`src/rtl/ex_mem_stage.sv`:
```
// EX/MEM pipeline stage: captures ALU results, resolves BEQ/BNE at accept,
// and hands entries to MEM through a 2-entry skid buffer (head + skid).
module ex_mem_stage #(
  parameter int XLEN = 32,
  parameter int REGW = 5
) (
  input  logic            clk,
  input  logic            rst,
  input  logic            flush,
  input  logic            in_valid,
  output logic            in_ready,
  input  logic [XLEN-1:0] alu_r,
  input  logic            alu_zero,
  input  logic [XLEN-1:0] rs2_data,
  input  logic [REGW-1:0] rd,
  input  logic [XLEN-1:0] br_target,
  input  logic [5:0]      ctl,
  output logic            out_valid,
  input  logic            out_ready,
  output logic [XLEN-1:0] out_r,
  output logic [XLEN-1:0] out_store,
  output logic [REGW-1:0] out_rd,
  output logic [3:0]      out_ctl,
  output logic            br_taken,
  output logic [XLEN-1:0] br_pc
);

  typedef enum logic [1:0] {
    EMPTY = 2'd0,
    ONE   = 2'd1,
    FULL  = 2'd2
  } state_t;

  state_t          state_r;
  state_t          state_s;
  logic            out_valid_r;
  logic            in_ready_r;
  logic            accept_s;
  logic            pop_s;
  logic            taken_s;
  logic            load_h_new_s;
  logic            load_s_new_s;
  logic            load_h_skid_s;
  logic [3:0]      new_ctl_s;

  logic [XLEN-1:0] head_res_r;
  logic [XLEN-1:0] head_store_r;
  logic [REGW-1:0] head_rd_r;
  logic [3:0]      head_ctl_r;
  logic [XLEN-1:0] skid_res_r;
  logic [XLEN-1:0] skid_store_r;
  logic [REGW-1:0] skid_rd_r;
  logic [3:0]      skid_ctl_r;
  logic            br_taken_r;
  logic [XLEN-1:0] br_pc_r;

  assign accept_s  = in_valid & in_ready_r & ~flush;
  assign pop_s     = out_valid_r & out_ready;
  // Both beq and bne set is illegal and resolves as not taken.
  assign taken_s   = accept_s & ~(ctl[1] & ctl[0]) &
                     ((ctl[1] & alu_zero) | (ctl[0] & ~alu_zero));
  assign new_ctl_s = {ctl[5] & (rd != {REGW{1'b0}}), ctl[4:2]};

  assign in_ready  = in_ready_r;
  assign out_valid = out_valid_r;
  assign out_r     = head_res_r;
  assign out_store = head_store_r;
  assign out_rd    = head_rd_r;
  assign out_ctl   = head_ctl_r;
  assign br_taken  = br_taken_r;
  assign br_pc     = br_pc_r;

  // Next-state and load-select decode for the skid buffer.
  always_comb begin
    state_s       = state_r;
    load_h_new_s  = 1'b0;
    load_s_new_s  = 1'b0;
    load_h_skid_s = 1'b0;
    if (flush) begin
      state_s = EMPTY;
    end else begin
      case (state_r)
        EMPTY: begin
          if (accept_s) begin
            load_h_new_s = 1'b1;
            state_s      = ONE;
          end else begin
            state_s = EMPTY;
          end
        end
        ONE: begin
          if (accept_s && pop_s) begin
            load_h_new_s = 1'b1;
            state_s      = ONE;
          end else if (accept_s) begin
            load_s_new_s = 1'b1;
            state_s      = FULL;
          end else if (pop_s) begin
            state_s = EMPTY;
          end else begin
            state_s = ONE;
          end
        end
        FULL: begin
          if (pop_s) begin
            load_h_skid_s = 1'b1;
            state_s       = ONE;
          end else begin
            state_s = FULL;
          end
        end
        default: begin
          state_s = EMPTY;
        end
      endcase
    end
  end

  // State plus registered handshake flags derived from the next state.
  always_ff @(posedge clk) begin
    if (rst) begin
      state_r     <= EMPTY;
      out_valid_r <= 1'b0;
      in_ready_r  <= 1'b1;
    end else begin
      state_r     <= state_s;
      out_valid_r <= (state_s != EMPTY);
      in_ready_r  <= (state_s != FULL);
    end
  end

  // Head register: loads a new entry or promotes the skid entry.
  always_ff @(posedge clk) begin
    if (rst) begin
      head_res_r   <= {XLEN{1'b0}};
      head_store_r <= {XLEN{1'b0}};
      head_rd_r    <= {REGW{1'b0}};
      head_ctl_r   <= 4'd0;
    end else if (load_h_new_s) begin
      head_res_r   <= alu_r;
      head_store_r <= rs2_data;
      head_rd_r    <= rd;
      head_ctl_r   <= new_ctl_s;
    end else if (load_h_skid_s) begin
      head_res_r   <= skid_res_r;
      head_store_r <= skid_store_r;
      head_rd_r    <= skid_rd_r;
      head_ctl_r   <= skid_ctl_r;
    end
  end

  // Skid register: parks an entry while MEM stalls.
  always_ff @(posedge clk) begin
    if (rst) begin
      skid_res_r   <= {XLEN{1'b0}};
      skid_store_r <= {XLEN{1'b0}};
      skid_rd_r    <= {REGW{1'b0}};
      skid_ctl_r   <= 4'd0;
    end else if (load_s_new_s) begin
      skid_res_r   <= alu_r;
      skid_store_r <= rs2_data;
      skid_rd_r    <= rd;
      skid_ctl_r   <= new_ctl_s;
    end
  end

  // Branch redirect pulse, one cycle after the accepting edge.
  always_ff @(posedge clk) begin
    if (rst) begin
      br_taken_r <= 1'b0;
      br_pc_r    <= {XLEN{1'b0}};
    end else begin
      br_taken_r <= taken_s;
      if (taken_s) begin
        br_pc_r <= br_target;
      end
    end
  end

endmodule

```
`config.mk`:
```
export PLATFORM = asap7
export DESIGN_NAME = ex_mem_stage
export DESIGN_NICKNAME = d
export VERILOG_FILES = /design/src/rtl/ex_mem_stage.sv
export SDC_FILE = /design/constraint.sdc
export NUM_CORES = 1
export LEC_CHECK = 0
export ABC_AREA = 1
export BUFFER_PORTS_ARGS = -buffer_cell BUFx2_ASAP7_75t_R
export CAP_MARGIN = 20
export CORE_MARGIN = 2
export CORE_UTILIZATION = 43
export CORNER = BC
export CTS_CLUSTER_SIZE = 20
export DETAILED_ROUTE_END_ITERATION = 8
export PLACE_DENSITY = 0.68
export SLEW_MARGIN = 10
export SYNTH_ARGS = -nofsm -noshare
export SYNTH_HDL_FRONTEND = slang
export SYNTH_SLANG_ARGS = --single-unit
```
`constraint.sdc`:
```
# times in ps, capacitances in fF
create_clock -name clk -period 190 [get_ports clk]
set_input_delay 9.5 -clock clk [delete_from_list [all_inputs] [get_ports clk]]
set_output_delay 9.5 -clock clk [all_outputs]
set_load 5 [all_outputs]
```
==> results of run 1 <==
==> per-stage QoR <==
stage | cell area [µm²] | TNS, ps
after floorplan | 144 | 0
after global placement | 163 | 0
after detailed placement | 163 | 0
after CTS | 192 | 0
after global routing | 198 | -0.0966
final | 198 | 0
==> cells by family after synthesis <==
family          count (synthesis)  synth area share
simple gates                  417             0.294
compound gates                291             0.214
buf+inv                       276             0.121
flops                         183             0.371
==> area by class of cell <==
cell class,instances,area (µm²)
clock inverters,3,0.496
fillers,1546,131
repair buffers,664,51.9
flip-flops and latches,183,53.4
multi-input cells,708,73.4
well taps,134,3.91
clock buffers,29,6.55
inverters,190,8.41
==> cell usage after synthesis (all sizes together) <==
library cell  instances
DFFHQN              183
AND3                  1
BUF                  86
OAI21                36
INV                 190
NAND2                41
OA21                 73
NAND3                74
AND2                  1
AO21                 75
NOR3                  1
NOR2                299
AOI21               107
==> routing by layer <==
layer | GRT usage | vias to the layer above | wire, µm | share of wire
M7 | 0 | - | 0 | 0
M6 | 0 | 0 | 0 | 0
M5 | 0.0318 | 0 | 186 | 0.053
M4 | 0.0279 | 155 | 283 | 0.081
M3 | 0.167 | 527 | 1690 | 0.48
M2 | 0.182 | 6172 | 1350 | 0.38
M1 | - | 4796 | - | -
==> repair_timing <==
item	4_1_cts	5_1_grt
setup endpoints to repair	0	49
hold endpoints to repair	182	51
resized for setup	0	10
setup buffers	0	3
hold buffers	309	69
==> worst paths after layout <==
path / start / end / slack (ps) / depth (start not counted)
worst max-delay path: out_valid / skid_res_r[14] / 3 / 8
worst min-delay path: alu_r[18] / skid_res_r[18] / 3 / 7
worst max register to register: out_valid / skid_res_r[14] / 3 / 8
worst min register to register: skid_res_r[17] / out_r[17] / 47 / 3
==> flip-flops by register name, indices dropped and copies added (netlist names) <==
signal and count:
br_pc 32, out_r 32, out_rd 5, out_ctl 4
br_taken 1, state_r 2, out_valid 1, out_store 32
skid_rd_r 5, skid_store_r 32, in_ready 1, skid_res_r 32
skid_ctl_r 4
==> worst max-delay path, cell delays in order, from the launching register on <==
cell      delay (ps)
DFFHQNx1          40
INVx3             10
NAND2x2           12
NAND3x2           17
NOR2x2            14
BUFx6f            19
AO21x1            27
NOR2x1             8
BUFx2             13
==> power breakdown <==
| group | total (W) | internal [W] | switching [W] |
|---|---|---|---|
| clock | 0.00157 | 0.000989 | 0.000576 |
| sequential | 0.00154 | 0.00152 | 0.0000176 |
| combinational | 0.000728 | 0.000337 | 0.000391 |
==> flow_summary.toml, run 1 <==
[run_status]
status = "complete, no violations"

[die]
start_util = 0.436
rows = 67
ios = 221
die_x_um = 22.3
dieHeight_um = 22.3
coreArea_um2 = 329
die_area_um2 = 496

[critical_path]
crit_type = "reg2reg"
crit_arrival_ps = 243
crit_fanout = 28
crit_path_end_kind = "register"
critPathLaunchType = "register"
critical_path_required_ps = 245

[grt]
grt_pass1_wl_mm = 5.51
first_global_vias = 11000
globalRouteTotalUtil = 0.0839
grt_remaining_overflow = 0
grt_max_degree = 55

[timing]
skew_ps = 4.23
fin_crit_sh = 0.986
worst_slack_ps = 2.63
drv_slew = 0
setup_viol = 0
period_needed_ps = 187
hold_violations = 0
fmax_ghz = 5.34
fin_hold_ws_ps = 2.99
worst_slew_pin_slew_ps = 78.7
slew_headroom = 0.754

[placement]
pre_cts_slack_ps = 6.03
gp_congestion = 0.541
hpwlAfterDp_mm = 2.28
placed_cells = 1498
io_buffers = 220

[pwr]
ir_worst_vdd_mv = 9.37
p_leak_nw = 127
p_per_area_mw_per_mm2 = 19300
report.power.total_w = 0.00383

[route]
first_iter_violations = 187
drc = 0
firstDrtPassIters = 4
ant_nets = 0
vias = 11700
vias_per_cell = 6.10
wl_mm = 3.51
wire_per_inst_um = 1.84

[logic_synthesis]
yosys-top-cells-area = "DFFHQNx1 (37%), NOR2x1 (18%), AOI21x1 (8.7%)"
ys_ff_latch = 183
ys_warn_count = 1
syn_nets = 1280
synth_cells = 1167
yosysSeqAreaShare = 0.371
yosys.area.top_type = "DFFHQNx1"
synthesis.area_um2 = 144
yosysTopAreaCellShare = 0.371
synth.distinct_cells = 21
syn_avg_cell_area_um2 = 0.123

[clock_network]
clkTransAtPathRegs_ps = 15
htreeDepth = 4
cts_tree = "built"
clock_path_buffers = 2
cts_num_sinks = 183
cts-root-buf = "BUFx4"
clock_latency_ps = 65
cts_buffers = 17

[layout]
fin_cells = 1911
syn2layout_area_growth_pct = 37.8
layout_commonest_cell = "BUFx2"
layout-drive-gt1-share = 0.442
mostFrequentLayoutCells = "BUFx2 (599), NOR2x1 (295), INVx1 (185), DFFHQNx1 (183), AOI21x1 (107)"
final_core_util = 0.601
antennaDiodeCount = 0
nets = 1877

[job]
cap_violations = 0

[worst_hold_path]
hp-class = "in2reg"
Power figures use the tool's default switching activity.
==> run 2: changes to the inputs <==
--- a/config.mk
+++ b/config.mk
@@ -8,12 +8,14 @@
 export ABC_AREA = 1
 export BUFFER_PORTS_ARGS = -buffer_cell BUFx2_ASAP7_75t_R
 export CAP_MARGIN = 20
+export CELL_PAD_IN_SITES_DETAIL_PLACEMENT = 1
+export CELL_PAD_IN_SITES_GLOBAL_PLACEMENT = 1
 export CORE_MARGIN = 2
 export CORE_UTILIZATION = 43
 export CORNER = BC
 export CTS_CLUSTER_SIZE = 20
 export DETAILED_ROUTE_END_ITERATION = 8
-export PLACE_DENSITY = 0.68
+export PLACE_DENSITY = 0.83
 export SLEW_MARGIN = 10
 export SYNTH_ARGS = -nofsm -noshare
 export SYNTH_HDL_FRONTEND = slang
==> flow_summary.toml, run 2 (synthesized netlist as in run 1, its figures left out) <==
[worst_hold_path]
hp-class = "in2reg"
holdPathStages = 7
hold_path_startpoint = "rs2_data[18]"
min_to = "skid_store_r[18]"

[route]
first_iter_violations = 165
ant_nets = 0
vias = 12500
firstDrtPassIters = 4
wl_mm = 4.76
vias_per_cell = 6.62
drc = 0
wire_per_inst_um = 2.51

[placement]
pre_cts_slack_ps = 0.185
gp_congestion = 0.547
hpwlAfterDp_mm = 2.48
placed_cells = 1495
place_area_um2 = 162
io_buffers = 220

[die]
ios = 221
die_area_um2 = 496
rows = 67
start_util = 0.436
dieHeight_um = 22.3
coreArea_um2 = 329
die_x_um = 22.3

[timing]
fin_crit_sh = 1.02
rsz0062_at_grt = "yes"
skew_ps = 4.56
period_needed_ps = 194
fin_hold_ws_ps = 3.84
fmax_ghz = 5.15
hold_violations = 0
drv_slew = 0
worst_slack_ps = -4.11
setup_viol = 20
worst_slew_pin_slew_ps = 83.5
slew_headroom = 0.739

[critical_path]
worstReg2RegEnd = "br_pc[18]"
critPathLaunchType = "register"
rrSetupSlack_ps = -4
cp_slowest_stage_delay_ps = 41
crit_arrival_ps = 253
worst-path-buf-inv = 4
cpLargestDelayFamily = "simple AND/OR/NAND/NOR gates"
reg2regPathDepth = 9
critical_path_required_ps = 249
crit-reg2reg-launch = "in_ready"
crit_path_end_kind = "register"
crit_fanout = 11
path_cells = "INVx2, AND3x4, NAND2x2, NOR2x2, BUFx6f, NAND2x1, BUFx2, AOI21x1, BUFx2"
critPathSlowestCell = "DFFHQNx1"
crit_type = "reg2reg"
crit_top_cell = "BUFx2"

[layout]
nets = 1862
antennaDiodeCount = 0
layout-drive-gt1-share = 0.438
fillers = 2557
mostFrequentLayoutCells = "BUFx2 (579), NOR2x1 (294), INVx1 (185), DFFHQNx1 (183), AOI21x1 (107)"
syn2layout_area_growth_pct = 36.4
fin_cells = 1894
layout_commonest_cell = "BUFx2"
design_area_um2 = 196

[clock_network]
htreeDepth = 4
cts-root-buf = "BUFx4"
cts_buffers = 17
clkTransAtPathRegs_ps = 14
cts_tree = "built"
cts_num_sinks = 183
clock_latency_ps = 64
clock_path_buffers = 2

[grt]
globalRouteTotalUtil = 0.102
grt_max_degree = 74
grt_remaining_overflow = 0
grt_pass1_wl_mm = 6.54
first_global_vias = 11900

[run_status]
violations = "negative setup slack"
status = "finished, violations left"

[pwr]
ir_worst_vdd_mv = 6.75
report.power.total_w = 0.00353
p_leak_nw = 126
p_per_area_mw_per_mm2 = 18000

[job]
cap_violations = 0
-- run 2: cell count changes in the layout (fill, tap and decap cells not counted), sizes merged --
| cell | delta |
|---|---|
| CKINVDC | -1 |
| INV | +3 |
| BUF | -19 |
-- run 2: worst max-delay path by stage --
| stage | end | cells past startpoint | slack [ps] | startpoint |
|---|---|---|---|---|
| finish | br_pc[18] | 9 | -4 | in_ready |
| global route | br_pc[26] | 9 | -5 | in_ready |
| CTS | out_r[10] | 9 | 0.2 | out_valid |
| detailed placement | skid_rd_r[0] | 6 | 0.2 | state_r[0] |
| global placement | skid_res_r[23] | 6 | 3 | state_r[0] |
| floorplan | out_ctl[0] | 9 | 15 | out_valid |
-- run 2: through the flow --
step	utilization	TNS (ps)
final	0.595	-34.2
after global routing	0.595	-111
after CTS	0.576	0
after detailed placement	0.493	0
after global placement	0.493	0
after floorplan	-	0
-- run 2: repair_timing --
action / 4_1_cts / 5_1_grt
setup buffers: 0 / 5
endpoints found under the setup margin: 0 / 109
hold buffers: 307 / 55
hold endpoints to repair: 182 / 62
gates resized for setup: 0 / 36
-- run 2: report_power, final --
| group | total (W) | switching (W) | leakage, nW | internal (W) |
|---|---|---|---|---|
| combinational | 0.000757 | 0.000416 | 91.1 | 0.000341 |
| clock | 0.00123 | 0.000565 | 4.55 | 0.000670 |
| sequential | 0.00154 | 0.0000201 | 30.0 | 0.00152 |
| total | 0.00353 | 0.00100 | 126 | 0.00253 |
-- run 2: area by class of cell --
| class | instances | area (µm²) | area share |
|---|---|---|---|
| clock buffer | 25 | 4.56 | 0.0233 |
| clock inverter | 5 | 0.423 | 0.00216 |
| tap | 134 | 3.91 | 0.0199 |
| inverter | 190 | 8.40 | 0.0429 |
| timing repair buffer | 649 | 51.8 | 0.264 |
| sequential | 183 | 53.4 | 0.272 |
| multi-input combinational | 708 | 73.5 | 0.375 |
-- run 2: layer usage --
| layer | share of wire | global-route usage | wire, µm | vias up |
|---|---|---|---|---|
| M7 | 0 | 0 | 0 | - |
| M6 | 0 | 0 | 0 | 0 |
| M4 | 0.084 | 0.0354 | 400 | 159 |
| M3 | 0.53 | 0.223 | 2530 | 756 |
| M5 | 0.039 | 0.0318 | 187 | 0 |
| M2 | 0.35 | 0.204 | 1640 | 6867 |
| M1 | - | - | - | 4764 |
-- run 2: worst reg2reg max path, stage delays in order (launching register included) --
cell	delay [ps]
DFFHQNx1	41
INVx2	9
AND3x4	23
NAND2x2	21
NOR2x2	17
BUFx6f	27
NAND2x1	12
BUFx2	15
AOI21x1	7
BUFx2	17
==> run 3: changes to the inputs <==
==> constraint.sdc (replaced) <==
# times in ps, capacitances in fF
create_clock -name clk -period 240 [get_ports clk]
set_input_delay 12 -clock clk [delete_from_list [all_inputs] [get_ports clk]]
set_output_delay 12 -clock clk [all_outputs]
set_load 5 [all_outputs]
==> flow_summary.toml, run 3 (synthesized netlist as in run 1, its figures left out) <==
[timing]
drv_slew = 0
hold_violations = 0
rsz0062_at_grt = "no"
skew_ps = 4.45
fin_hold_ws_ps = 0.570
fin_crit_sh = 0.923
period_needed_ps = 221
setup_viol = 0
worst_slack_ps = 18.5
worst_slew_pin_slew_ps = 109
slew_headroom = 0.659
fmax_ghz = 4.52
finalSetupTns_ps = 0

[placement]
hpwlAfterDp_mm = 2.39
gp_congestion = 0.545
pre_cts_slack_ps = 30.5
io_buffers = 220
placed_cells = 1475

[route]
vias = 12400
wire_per_inst_um = 2.52
first_iter_violations = 198
drc = 0
ant_nets = 0
firstDrtPassIters = 5
wl_mm = 4.71
vias_per_cell = 6.64

[die]
coreArea_um2 = 329
rows = 67
dieHeight_um = 22.3
die_x_um = 22.3
ios = 221
start_util = 0.436
die_area_um2 = 496

[layout]
antennaDiodeCount = 0
layout-drive-gt1-share = 0.425
mostFrequentLayoutCells = "BUFx2 (577), NOR2x1 (297), INVx1 (187), DFFHQNx1 (183), AOI21x1 (107)"
layout_commonest_cell = "BUFx2"
syn2layout_area_growth_pct = 33.5
nets = 1831
fin_cells = 1865

[clock_network]
cts_tree = "built"
clock_path_buffers = 2
htreeDepth = 4
cts-root-buf = "BUFx4"
clkTransAtPathRegs_ps = 21
post_cts_resize_count = 0
hold_buffers = 304
cts_buffers = 17
postCtsSetupRepairBufs = 0
cts_num_sinks = 183
clock_latency_ps = 66

[grt]
grt_max_degree = 74
first_global_vias = 11900
globalRouteTotalUtil = 0.106
grt_remaining_overflow = 0
grt_pass1_wl_mm = 6.72

[critical_path]
critical_path_required_ps = 297
crit_type = "reg2reg"
crit_fanout = 18
critPathLaunchType = "register"
crit_arrival_ps = 278
reg2regPathDepth = 8
crit_path_end_kind = "register"

[pwr]
p_int_w = 0.00209
pwr-share-seq = 0.416
p_clk_frac = 0.389
combinationalPowerShare = 0.194
report.power.total_w = 0.00292
switching_power_w = 0.000833
p_per_area_mw_per_mm2 = 15200
p_sw_frac = 0.285
ir_worst_vdd_mv = 6.83
p_leak_nw = 119

[worst_hold_path]
holdPathStages = 4
hp-class = "in2reg"

[job]
cap_violations = 0

[run_status]
status = "complete, no violations"
==> run 3: layout make-up <==
type / count / area, µm²
flip-flops and latches: 183 / 53.4
fillers: 2498 / 137
repair buffers: 618 / 46.6
inverters: 190 / 8.37
clock inverters: 8 / 1.04
clock buffers: 24 / 5.26
well taps: 134 / 3.91
multi-input cells: 708 / 73.2
==> run 3: worst paths after layout <==
check                                    start           end  slack [ps]
worst max-delay path                state_r[1]  out_store[7]          19
worst min-delay path                  alu_zero      br_taken         0.6
worst max register to register      state_r[1]  out_store[7]          19
worst min register to register  skid_res_r[18]     out_r[18]          48
==> run 3: power by group through the flow <==
stage	clock network (W)	logic [W]	registers, W
CTS	0.00115	0.000532	0.00122
global route	0.00118	0.000589	0.00122
global placement	0	0.000431	0.00125
floorplan	0	0.000345	0.00125
detailed placement	0	0.000434	0.00125
finish	0.00114	0.000568	0.00122
==> run 3: metal layers <==
layer / track usage / wire length, µm / vias to the layer above
M4: 0.0362 / 412 / 180
M6: 0 / 0 / 0
M3: 0.234 / 2500 / 721
M5: 0.0353 / 226 / 0
M7: 0 / 0 / -
M2: 0.205 / 1570 / 6784
M1: - / - / 4704
==> run 3: critical path, cell delays in order, from the launching register on <==
cell	delay, ps
DFFHQNx1	47
INVx1	19
AOI21x1	22
NAND2x2	25
BUFx3	39
NOR2x1	15
NOR2x1	11
AOI21x1	10
BUFx2	15
==> run 3: through the flow <==
step                cell area [µm²]  utilization
finish                          192        0.583
global route                    192        0.583
CTS                             188        0.571
detailed placement              159        0.484
global placement                159        0.484
floorplan                       144            -
